File: src/rtl/keypad_scanner_pkg.sv
// Shared types and helpers for the 4x4 matrix keypad scanner.
// Key codes follow the printed legend; letters and symbols map to 10..15.
package keypad_pkg;

    typedef enum logic [1:0] {
        SCAN     = 2'd0,
        DEBOUNCE = 2'd1,
        PRESSED  = 2'd2,
        RELEASE  = 2'd3
    } state_t;

    localparam int NUM_ROWS = 4;
    localparam int NUM_COLS = 4;

    localparam logic [3:0] KEY_A    = 4'd10;
    localparam logic [3:0] KEY_B    = 4'd11;
    localparam logic [3:0] KEY_C    = 4'd12;
    localparam logic [3:0] KEY_D    = 4'd13;
    localparam logic [3:0] KEY_STAR = 4'd14;
    localparam logic [3:0] KEY_HASH = 4'd15;

    function automatic logic [3:0] key_code(input logic [1:0] row, input logic [1:0] col);
        logic [3:0] code;
        case ({row, col})
            4'h0:    code = 4'd1;
            4'h1:    code = 4'd2;
            4'h2:    code = 4'd3;
            4'h3:    code = KEY_A;
            4'h4:    code = 4'd4;
            4'h5:    code = 4'd5;
            4'h6:    code = 4'd6;
            4'h7:    code = KEY_B;
            4'h8:    code = 4'd7;
            4'h9:    code = 4'd8;
            4'hA:    code = 4'd9;
            4'hB:    code = KEY_C;
            4'hC:    code = KEY_STAR;
            4'hD:    code = 4'd0;
            4'hE:    code = KEY_HASH;
            default: code = KEY_D;
        endcase
        return code;
    endfunction

    // A lone low column is a key; zero or several low columns mean "no key".
    function automatic logic one_low(input logic [3:0] cols);
        int n;
        n = 0;
        for (int i = 0; i < NUM_COLS; i++)
            if (!cols[i]) n++;
        return (n == 1);
    endfunction

    function automatic logic [1:0] low_index(input logic [3:0] bits);
        logic [1:0] idx;
        idx = 2'd0;
        for (int i = 0; i < NUM_ROWS; i++)
            if (!bits[i]) idx = 2'(i);
        return idx;
    endfunction

endpackage

File: src/rtl/keypad_scanner_tick_gen.sv
// Free-running divider that produces a one-cycle enable every CLK_DIV clocks.
// Also used to pace the display multiplexer.
module tick_gen #(
    parameter int CLK_DIV = 100000
) (
    input  logic i_clk,
    input  logic i_rst_n,
    output logic o_tick
);
    localparam int CW = $clog2(CLK_DIV + 1);

    logic [CW-1:0] r_cnt;

    assign o_tick = (r_cnt == CW'(CLK_DIV - 1));

    always_ff @(posedge i_clk or negedge i_rst_n) begin
        if (!i_rst_n)
            r_cnt <= '0;
        else if (o_tick)
            r_cnt <= '0;
        else
            r_cnt <= r_cnt + 1'b1;
    end

endmodule

File: src/rtl/keypad_scanner.sv
// 4x4 keypad scanner: walks one low row, debounces press and release on scan ticks,
// and reports each accepted key as a code with a one-cycle key_press strobe.
module keypad_scanner
    import keypad_pkg::*;
#(
    parameter int CLK_DIV        = 100000,
    parameter int DEBOUNCE_TICKS = 10
) (
    input  logic       CLOCK_50,
    input  logic       reset_n,
    input  logic [3:0] col_in,
    output logic [3:0] row_out,
    output logic [3:0] value,
    output logic       key_press,
    output logic       key_held,
    output state_t     o_dbg_state
);
    localparam int CW = $clog2(DEBOUNCE_TICKS + 1);

    logic [3:0]    r_col_s1;
    logic [3:0]    r_col_s2;
    logic [3:0]    r_cap;
    logic [3:0]    r_row;
    logic [3:0]    r_value;
    logic          r_key_press;
    logic          r_key_held;
    logic [CW-1:0] r_cnt;
    state_t        r_state;

    logic          w_tick;
    logic          w_valid;
    logic          w_all_high;
    logic          w_cnt_done;
    logic [3:0]    w_code;
    logic [3:0]    w_row_next;

    tick_gen #(.CLK_DIV(CLK_DIV)) u_tick (
        .i_clk   (CLOCK_50),
        .i_rst_n (reset_n),
        .o_tick  (w_tick)
    );

    assign w_valid    = one_low(r_col_s2);
    assign w_all_high = (r_col_s2 == 4'hF);
    assign w_cnt_done = (int'(r_cnt) + 1 >= DEBOUNCE_TICKS);
    assign w_code     = key_code(low_index(r_row), low_index(r_col_s2));
    assign w_row_next = {r_row[2:0], r_row[3]};

    always_ff @(posedge CLOCK_50 or negedge reset_n) begin
        if (!reset_n) begin
            r_col_s1    <= '0;
            r_col_s2    <= '0;
            r_cap       <= 4'hF;
            r_row       <= 4'b1110;
            r_value     <= '0;
            r_key_press <= 1'b0;
            r_key_held  <= 1'b0;
            r_cnt       <= '0;
            r_state     <= SCAN;
        end else begin
            r_col_s1    <= col_in;
            r_col_s2    <= r_col_s1;
            r_key_press <= 1'b0;
            if (w_tick) begin
                case (r_state)
                    SCAN: begin
                        if (w_valid) begin
                            r_cap <= r_col_s2;
                            r_cnt <= CW'(1);
                            // The detection tick already counts as the first stable sample.
                            if (DEBOUNCE_TICKS <= 1) begin
                                r_state     <= PRESSED;
                                r_value     <= w_code;
                                r_key_press <= 1'b1;
                                r_key_held  <= 1'b1;
                            end else begin
                                r_state <= DEBOUNCE;
                            end
                        end else begin
                            r_row <= w_row_next;
                        end
                    end
                    DEBOUNCE: begin
                        if (r_col_s2 == r_cap) begin
                            if (w_cnt_done) begin
                                r_cnt       <= CW'(DEBOUNCE_TICKS);
                                r_state     <= PRESSED;
                                r_value     <= w_code;
                                r_key_press <= 1'b1;
                                r_key_held  <= 1'b1;
                            end else begin
                                r_cnt <= r_cnt + 1'b1;
                            end
                        end else begin
                            r_cnt   <= '0;
                            r_row   <= w_row_next;
                            r_state <= SCAN;
                        end
                    end
                    PRESSED: begin
                        if (w_all_high) begin
                            if (DEBOUNCE_TICKS <= 1) begin
                                r_cnt      <= '0;
                                r_key_held <= 1'b0;
                                r_row      <= w_row_next;
                                r_state    <= SCAN;
                            end else begin
                                r_cnt   <= CW'(1);
                                r_state <= RELEASE;
                            end
                        end
                    end
                    default: begin
                        // Any low column here is release bounce: back to held, no new strobe.
                        if (w_all_high) begin
                            if (w_cnt_done) begin
                                r_cnt      <= '0;
                                r_key_held <= 1'b0;
                                r_row      <= w_row_next;
                                r_state    <= SCAN;
                            end else begin
                                r_cnt <= r_cnt + 1'b1;
                            end
                        end else begin
                            r_state <= PRESSED;
                        end
                    end
                endcase
            end
        end
    end

    assign row_out     = r_row;
    assign value       = r_value;
    assign key_press   = r_key_press;
    assign key_held    = r_key_held;
    assign o_dbg_state = r_state;

endmodule

File: config.mk
export PLATFORM = asap7
export DESIGN_NAME = keypad_scanner
export DESIGN_NICKNAME = d
export VERILOG_FILES = /design/src/rtl/keypad_scanner_pkg.sv /design/src/rtl/keypad_scanner_tick_gen.sv /design/src/rtl/keypad_scanner.sv
export SDC_FILE = /design/constraint.sdc
export NUM_CORES = 1
export LEC_CHECK = 0
export BUFFER_PORTS_ARGS = -buffer_cell BUFx2_ASAP7_75t_R
export CORE_MARGIN = 1.5
export CORE_UTILIZATION = 60
export CORNER = WC
export DETAILED_ROUTE_END_ITERATION = 8
export GPL_TIMING_DRIVEN = 0
export PLACE_DENSITY = 0.81
export SYNTH_ARGS = -nofsm -noshare
export SYNTH_HDL_FRONTEND = slang
export SYNTH_SLANG_ARGS = --single-unit
export TNS_END_PERCENT = 10
File: constraint.sdc
# times in ps, capacitances in fF
create_clock -name CLOCK_50 -period 1000 [get_ports CLOCK_50]
set_clock_uncertainty 15 [all_clocks]
set_input_delay 200 -clock CLOCK_50 [delete_from_list [all_inputs] [get_ports CLOCK_50]]
set_output_delay 200 -clock CLOCK_50 [all_outputs]
set_load 2 [all_outputs]
* Word-level counts from Yosys, hierarchy flattened
Memories as Yosys holds them, arrays and structs flattened. A register that Yosys moved wholly into a read port is not among the register bits.
Index checks and enable logic that the tools add are counted.
** Cells by class
- Shift-type cells :: 0
- Equal/unequal tests :: 13
- Reductions and logical operators :: 12
- Bitwise logic cells :: 2
- Divide/modulo/power cells :: 0
- $mul :: 0
- Add/subtract/negate cells :: 6
- Muxes and demuxes :: 39
- Order comparisons :: 1
** Operator list (number)
- $add 32x2->32 const B :: 3
- $mux 32 :: 3
- $mux 4 :: 10
- $eq 32x2->1 const B :: 1
- $pmux 4 s3 :: 2
- $mux 2 :: 10
- $add 17x1->17 const B :: 1
- $eq 17x17->1 const B :: 1
- $mux 17 :: 1
- $mux 1 :: 11
- $ne 2x2->1 const B :: 5
- $reduce_and 5->1 :: 2
- $reduce_and 4->1 :: 2
- $pmux 2 s3 :: 1
- $reduce_and 6->1 :: 1
- $reduce_bool 3->1 :: 2
- $add 4x1->5 const B :: 1
- $ge 5x4->1 const B :: 1
- $ne 5x1->1 const B :: 1
- $add 4x1->4 const B :: 1
- $eq 4x4->1 :: 1
- $eq 4x4->1 const B :: 1
- $ne 3x3->1 const B :: 1
- $reduce_and 3->1 :: 1
- 8 further kinds :: 9
** Storage, ports and cells
- Word-level logic and storage cells :: 83
- Input bits :: 6
- Register bits after elaboration :: 41
- Memory bits (read-only) :: 64
- Bits in writable memories :: 0
- Latch bits :: 0
- Output and inout port bits :: 12
- Memories kept :: 1
** Memory list
- (name not given) :: depth 16, bits a word 4, read ports 1, clocked after memory_dff 1, write ports 0, RTL line keypad_scanner_pkg.sv:24 : case ({row, col})

* Longest topological paths before layout
Gate-level depths: netlist (run 1).
- Depth after elaboration :: 10
- Mapped depth :: 8
- Mapped depth without buffers :: 6

* Modules after synthesis
A second synthesis (run 1) with hierarchy kept.
** Second synthesis, totals
- Cells, all modules :: 239
- Area, all modules :: 35.765 um^2
** By module, submodules not included
- keypad_scanner :: seq. area each 10.614 um^2, area an instance 23.940 um^2, times used 1, cells each 168
- tick_gen :: seq. area each 6.444 um^2, area an instance 11.824 um^2, times used 1, cells each 71

* Least setup slack after synthesis (run 1)
OpenSTA, ideal clock, no wires.
- Kind :: reg2reg
- Start point :: register u_tick.r_cnt[0]
- End point :: register u_tick.r_cnt[15]
- Arrival :: 479.8 ps
- Period minus slack after synthesis :: 532.4 ps
- Data required time :: 947.4 ps
- Path buffers :: 0
- Slack :: 467.6 ps
- Cell stages (with the launch flop) :: 7
- Setup time :: 37.6 ps
- Cells stage by stage :: DFFASRHQNx1 > OR5x1 > OR4x1 > OR2x2 > OR5x1 > XNOR2x2 > NOR2x2
** Between the ends
- Cells in the longest elaborated chain, start to end :: 2
- Elaborated cells between the ends (all ways) :: 3
- Those cells by class :: 1 x add/sub; 1 x eq/ne; 1 x mux
** Ends and longest elaborated chain
- start: declaration :: RTL line keypad_scanner_tick_gen.sv:12 : logic [CW-1:0] r_cnt;
- start signal: assignment :: RTL line keypad_scanner_tick_gen.sv:22 : r_cnt <= r_cnt + 1'b1;
- $add 17x1->17 / $eq 17x17->1 (equally long branches) :: RTL line keypad_scanner_tick_gen.sv:22, keypad_scanner_tick_gen.sv:14
- $mux 17 * :: RTL line keypad_scanner_tick_gen.sv:19 : else if (o_tick)
Every way passes the cells marked *; elsewhere a longest branch is shown, timed or not.
A chain may end at the register's enable or synchronous reset.

* Final worst setup path (run 1)
- Start point :: register u_tick.r_cnt[0]
- End point :: register r_cap[0]
** Between the ends
- Cells in the longest elaborated chain, start to end :: 2
** Ends and longest elaborated chain
- $eq 17x17->1 :: RTL line keypad_scanner_tick_gen.sv:14 : assign o_tick = (r_cnt == CW'(CLK_DIV - 1));
- $reduce_and 3->1 (no source line)
- end signal: assignment :: RTL line keypad_scanner.sv:68 : r_cap <= r_col_s2;
- end: declaration :: RTL line keypad_scanner.sv:22 : logic [3:0] r_cap;
Every way passes these cells.

==> results of run 1 <==
## kinds of logic after synthesis
logic type	synth area share, %
other cells	0.1231
simple gates	20.07
xor+xnor	7.222
flops	48.01
compound gates	19.24
buf+inv	5.334
## flip-flops by register name, summed over array words and instances, names as in the netlist
| signal | count |
|---|---|
| u_tick.r_cnt | 17 |
| r_cap | 4 |
| r_cnt | 4 |
| r_col_s1 | 4 |
| r_col_s2 | 4 |
| row_out | 4 |
| value | 4 |
| o_dbg_state | 2 |
| key_held | 1 |
| key_press | 1 |
## synth_stat cells (all sizes together), types with 6 or more instances
master	n	area, µm²
DFFASRHQN	45	17.06
INV	25	1.094
NAND2	19	1.662
OA21	18	1.837
AO21	15	1.312
OR3	12	1.050
BUF	11	0.8019
NOR2	11	1.021
XOR2	11	1.764
OR4	10	1.021
OA211	8	0.9331
OAI21	7	0.8165
OR2	6	0.5249
## layout make-up
class	instances	area, µm²	area share [%]
Tie cell	45	1.968	4.745
Clock buffer	5	0.3645	0.8787
Clock inverter	3	0.3208	0.7733
Buffer	11	0.8019	1.933
Tap cell	56	1.633	3.937
Sequential cell	45	17.06	41.12
Timing Repair Buffer	19	1.706	4.112
Multi-Input combinational cell	151	16.53	39.86
Inverter	25	1.094	2.636
## critical path, stage by stage, from the launching register on
cell	delay [ps]
DFFASRHQNx1	130
OR5x1	104
OR5x1	105
NOR2x1	69
NAND2x1	62
NAND2x1	31
OA21x2	36
## layer usage
metal	vias to the layer above	track usage [%]
M1	894	-
M2	1305	13.25
M3	100	13.03
M4	15	1.686
M5	0	1.560
M6	0	0
M7	-	0
## power groups by stage
stage          logic (mW)  clock network [mW]  registers, mW
2_1_floorplan     0.00420                   0         0.0265
3_3_place_gp      0.00553                   0         0.0265
3_5_place_dp      0.00555                   0         0.0265
4_1_cts           0.00556              0.0213         0.0257
5_1_grt           0.00645              0.0223         0.0257
6_report          0.00606              0.0210         0.0257
## worst max-delay path by stage
stage	start	to	slack (ps)	depth (start not counted)
2_1_floorplan	u_tick.r_cnt[0]	u_tick.r_cnt[15]	468	6
3_3_place_gp	u_tick.r_cnt[0]	r_cap[2]	433	6
3_5_place_dp	u_tick.r_cnt[0]	r_cap[3]	432	6
4_1_cts	u_tick.r_cnt[0]	r_cap[3]	426	6
5_1_grt	u_tick.r_cnt[0]	r_cap[2]	411	6
6_report	u_tick.r_cnt[0]	r_cap[0]	427	6
==> summary.json, run 1 <==
{
  "run_status": {
    "run_status": "complete, no violations"
  },
  "placement": {
    "buffer_ports.inserted": 17,
    "placed_cell_area_um2": 40.33,
    "dpl_worst_slack_ps": 431.7,
    "dp.cells": 350,
    "detailed_placement_hpwl_um": 402.3,
    "gp_routability_congestion": 0.5507
  },
  "clocking": {
    "clkSlewWorstSetupHoldPaths_ps": 69,
    "cts_root_buf": "BUFx2",
    "clk_path_buf_depth": 2,
    "hold_buffers": 0,
    "clk-insertion-delay-late_ps": 88,
    "tritoncts.num_buffers": 5,
    "numClockSinks": 45,
    "cts_tree": "done",
    "cts.repair.resized": 0,
    "cts_setup_buffers": 0,
    "h-tree-depth": 2
  },
  "final_layout": {
    "finalCoreUtilization_pct": 71.55,
    "post_route_cell_area_um2": 41.48,
    "finish.cell_count_without_fillers": 360,
    "insertedDiodeCount": 0,
    "syn_to_final_growth_pct": 16.74,
    "layout.filler_cells": 306,
    "post_route_cells_drive_above_1_share_pct": 31.91,
    "layout_common_cells": "DFFASRHQNx1 (45), TIEHIx1 (45), BUFx2 (33), INVx1 (25), NAND2x1 (19)",
    "design.final.nets": 309
  },
  "sta": {
    "timing_worst_slew_pin_value_ps": 116.4,
    "whs_ps": 50.15,
    "timing.setup.tns_ps": 0,
    "timing.final.crit_share_pct": 57.32,
    "setup_slack_ps": 426.8,
    "setup_viol": 0,
    "timing.final.hold_violations": 0,
    "finalWorstPathRequiredPeriod_ps": 573.2,
    "achievable_clock_frequency_ghz": 1.745,
    "worst_rel_slew_slack_pct": 63.61,
    "rsz0062_at_grt": "no",
    "drv_slew": 0
  },
  "drt": {
    "detail-route-antenna-nets": 0,
    "route.m3.wl_um": 287,
    "avgRoutedWirePerCell_um": 1.506,
    "dr.pass1.iters": 2,
    "m4RoutedLength_um": 33,
    "route.final.wire_length_um": 542,
    "dr_total_vias": 2314,
    "routed_via_density": 6.428,
    "m2Wirelength_um": 212,
    "first_iter_violations": 53,
    "drc": 0,
    "top_signal_layer_used": "M5"
  },
  "worst_setup_path": {
    "worst_r2r_endpoint": "r_cap[0]",
    "critPathMaxFanout": 8,
    "timing.critical_path.from_type": "flip-flop",
    "worst_ep_arrival_time_ps": 626,
    "timing.critical_path.to_type": "flip-flop",
    "worstPathRequired_ps": 1053,
    "setup.reg_to_reg.worst_slack_ps": 427,
    "rr_startpoint": "u_tick.r_cnt[0]",
    "critical_path_class": "flip-flop to flip-flop",
    "worstRegToRegCells": 6
  },
  "synth": {
    "synth_cells": 233,
    "flip_flop_and_latch_count_after_synthesis": 45,
    "synthFlopType": "DFFASRHQNx1",
    "mappedNetlistArea_um2": 35.53,
    "ys_seq_area_share_pct": 48.01,
    "ys_warnings": 1,
    "synth_async_sr_flop_share_pct": 100.0,
    "netlist-cell-type-count": 29,
    "post_syn_area_per_cell_um2": 0.1525
  },
  "floorplan": {
    "die_width_um": 10.70,
    "top_level_ports": 18,
    "die-area_um2": 114.4,
    "initial_core_util_pct": 61.29,
    "coreArea_um2": 57.97,
    "site_rows": 28,
    "fp.dieH_um": 10.70
  },
  "power": {
    "p_seq_share_pct": 48.7,
    "cellLeakagePower_nw": 431.8,
    "swShare_pct": 35.68,
    "power_frac_clock_pct": 39.8,
    "power_mw": 0.05268,
    "p_comb_share_pct": 11.5,
    "vdd.ir_drop.worst_v": 0.0005878,
    "internal_power_mw": 0.03345,
    "power.density_cell_area_mw_per_mm2": 1270,
    "switching_power_mw": 0.01880
  },
  "global_route": {
    "grt.total_usage_pct": 6.098,
    "grt_overflow_total": 0,
    "grt_pass1_vias": 2118,
    "grt_pass1_wl_um": 904,
    "grt_start_max_net_pins": 46
  },
  "hold_path": {
    "hold-path-cell-count": 1,
    "hold-path-endpoint": "r_col_s2[1]",
    "hp-start": "r_col_s1[1]",
    "worstHoldPathType": "flip-flop to flip-flop"
  },
  "job": {
    "max_cap_viol_count": 0
  }
}
No activity file was read; power rests on OpenSTA's default activity.
==> inputs of run 2 (changes only) <==
Settings changed: CORE_UTILIZATION 60 to 54, PLACE_DENSITY 0.81 to 0.77.
Clock period 1000 ps to 520 ps, I/O delays scaled along.
==> summary.json, run 2 (same netlist as run 1, synthesis figures left out) <==
{
  "floorplan": {
    "die_width_um": 11.11,
    "die-area_um2": 123.5,
    "top_level_ports": 18,
    "coreArea_um2": 63.00,
    "fp.dieH_um": 11.11,
    "site_rows": 29,
    "initial_core_util_pct": 56.40
  },
  "global_route": {
    "grt_start_max_net_pins": 46,
    "grt.total_usage_pct": 5.759,
    "grt_pass1_wl_um": 935,
    "grt_pass1_vias": 2193,
    "grt_overflow_total": 0
  },
  "power": {
    "vdd.ir_drop.worst_v": 0.0008545,
    "internal_power_mw": 0.06568,
    "cellLeakagePower_nw": 453.8,
    "swShare_pct": 36.47,
    "power_frac_clock_pct": 40.9,
    "p_comb_share_pct": 11.7,
    "power.density_cell_area_mw_per_mm2": 2416,
    "switching_power_mw": 0.03796,
    "p_seq_share_pct": 47.3
  },
  "drt": {
    "m4RoutedLength_um": 31,
    "m2Wirelength_um": 215,
    "routed_via_density": 6.169,
    "route.final.wire_length_um": 560,
    "avgRoutedWirePerCell_um": 1.478,
    "top_signal_layer_used": "M5",
    "dr.pass1.iters": 3,
    "detail-route-antenna-nets": 0,
    "dr_total_vias": 2338,
    "route.m3.wl_um": 297,
    "drc": 0,
    "first_iter_violations": 44
  },
  "final_layout": {
    "design.final.nets": 326,
    "finalCoreUtilization_pct": 68.39,
    "insertedDiodeCount": 0,
    "largest_register": "u_tick.r_cnt",
    "multi_input_area_um2": 16.65,
    "layout.filler_cells": 333,
    "seq_area_um2": 17.06,
    "syn_to_final_growth_pct": 21.26,
    "largest_register_ff_count": 17,
    "post_route_cell_area_um2": 43.08,
    "post_route_cells_drive_above_1_share_pct": 36.14,
    "layout_common_cells": "BUFx2 (49), DFFASRHQNx1 (45), TIEHIx1 (45), INVx1 (25)",
    "mostFrequentLayoutCell": "BUFx2"
  },
  "clocking": {
    "clk_path_buf_depth": 2,
    "cts_tree": "done",
    "clk-insertion-delay-late_ps": 90,
    "cts_root_buf": "BUFx2",
    "numClockSinks": 45,
    "h-tree-depth": 2,
    "tritoncts.num_buffers": 5,
    "clkSlewWorstSetupHoldPaths_ps": 75
  },
  "placement": {
    "gp_routability_congestion": 0.5341,
    "buffer_ports.inserted": 17,
    "placed_cell_area_um2": 40.39,
    "detailed_placement_hpwl_um": 395.1
  },
  "worst_setup_path": {
    "worstPathRequired_ps": 570,
    "critical_path_class": "flip-flop to flip-flop",
    "timing.critical_path.to_type": "flip-flop",
    "crit_chain": "BUFx2, XOR2x2, OR4x1, BUFx2, OR4x1, NAND3x1, OA31x2",
    "cpMaxStageDelayCell": "DFFASRHQNx1",
    "worst_ep_arrival_time_ps": 557,
    "critPathMaxFanout": 7,
    "timing.critical_path.from_type": "flip-flop",
    "setup.reg_to_reg.worst_slack_ps": 13,
    "critPathMaxStageDelay_ps": 101
  },
  "sta": {
    "drv_slew": 0,
    "finalWorstPathRequiredPeriod_ps": 506.7,
    "timing_worst_slew_pin_value_ps": 113.3,
    "setup_viol": 0,
    "timing.final.hold_violations": 0,
    "achievable_clock_frequency_ghz": 1.974,
    "timing.setup.tns_ps": 0,
    "worst_rel_slew_slack_pct": 64.60,
    "timing.final.crit_share_pct": 97.43,
    "rsz0062_at_grt": "no"
  },
  "run_status": {
    "run_status": "complete, no violations"
  },
  "hold_path": {
    "worstHoldPathType": "primary input to async pin"
  },
  "job": {
    "max_cap_viol_count": 0
  }
}
-- run 2: final timing paths --
kind	start	depth (start not counted)	end
worst max-delay path	r_col_s2[0]	7	o_dbg_state[1]
worst min-delay path	reset_n	2	value[1]
worst max register to register	r_col_s2[0]	7	o_dbg_state[1]
worst min register to register	r_col_s1[1]	1	r_col_s2[1]
max in group asynchronous	reset_n	4	u_tick.r_cnt[13]
min in group CLOCK_50	col_in[3]	3	r_col_s1[3]
-- run 2: what timing repair did --
action | in CTS | in global routing
setup buffers | 4 | 4
endpoints found under the hold margin | 4 | 16
gates resized for setup | 1 | 2
setup endpoints to repair | 15 | 7
pin swaps | 2 | 2
hold buffers | 4 | 5
-- run 2: cell type report --
type                       count  share of cell area (%)
sequential                    45                   39.59
tie                           45                   4.569
clock buffer                   5                  0.8460
buffer                        11                   1.895
clock inverter                 3                   1.354
inverter                      25                   2.538
timing repair buffer          36                   6.633
multi-input combinational    151                   38.65
tap                           58                   3.926
-- run 2: power by group through the flow --
stage | Clock [mW] | Sequential [mW] | Combinational (mW)
2_1_floorplan | 0 | 0.0509 | 0.00780
3_3_place_gp | 0 | 0.0509 | 0.0103
3_5_place_dp | 0 | 0.0509 | 0.0104
4_1_cts | 0.0438 | 0.0493 | 0.0108
5_1_grt | 0.0463 | 0.0493 | 0.0130
6_report | 0.0426 | 0.0493 | 0.0122
-- run 2: routing by layer --
layer | global-route usage, % | vias to the layer above
M1 | - | 928
M2 | 11.59 | 1302
M3 | 12.59 | 92
M4 | 1.698 | 16
M5 | 1.923 | 0
M6 | 0 | 0
M7 | 0 | -
-- run 2: critical path: cells and delay by family (launching register included) --
| family | cells | cell delay (ps) |
|---|---|---|
| AO/OA/AOI/OAI | 1 | 50 |
| XOR/XNOR | 1 | 47 |
| buffers and inverters | 2 | 97 |
| flip-flops | 1 | 101 |
| AND/OR/NAND/NOR | 3 | 169 |
-- run 2: per-stage QoR --
step                      power (mW)  cells  worst slack, ps  hold WS (ps)
after floorplan              0.05868    277           -1.380         46.16
after global placement       0.06125    352           -43.67         52.21
after detailed placement     0.06135    352           -47.98         53.51
after CTS                     0.1040    368           0.9314         5.813
after global routing          0.1086    379            2.279         14.08
final                         0.1041    379            13.35         17.46
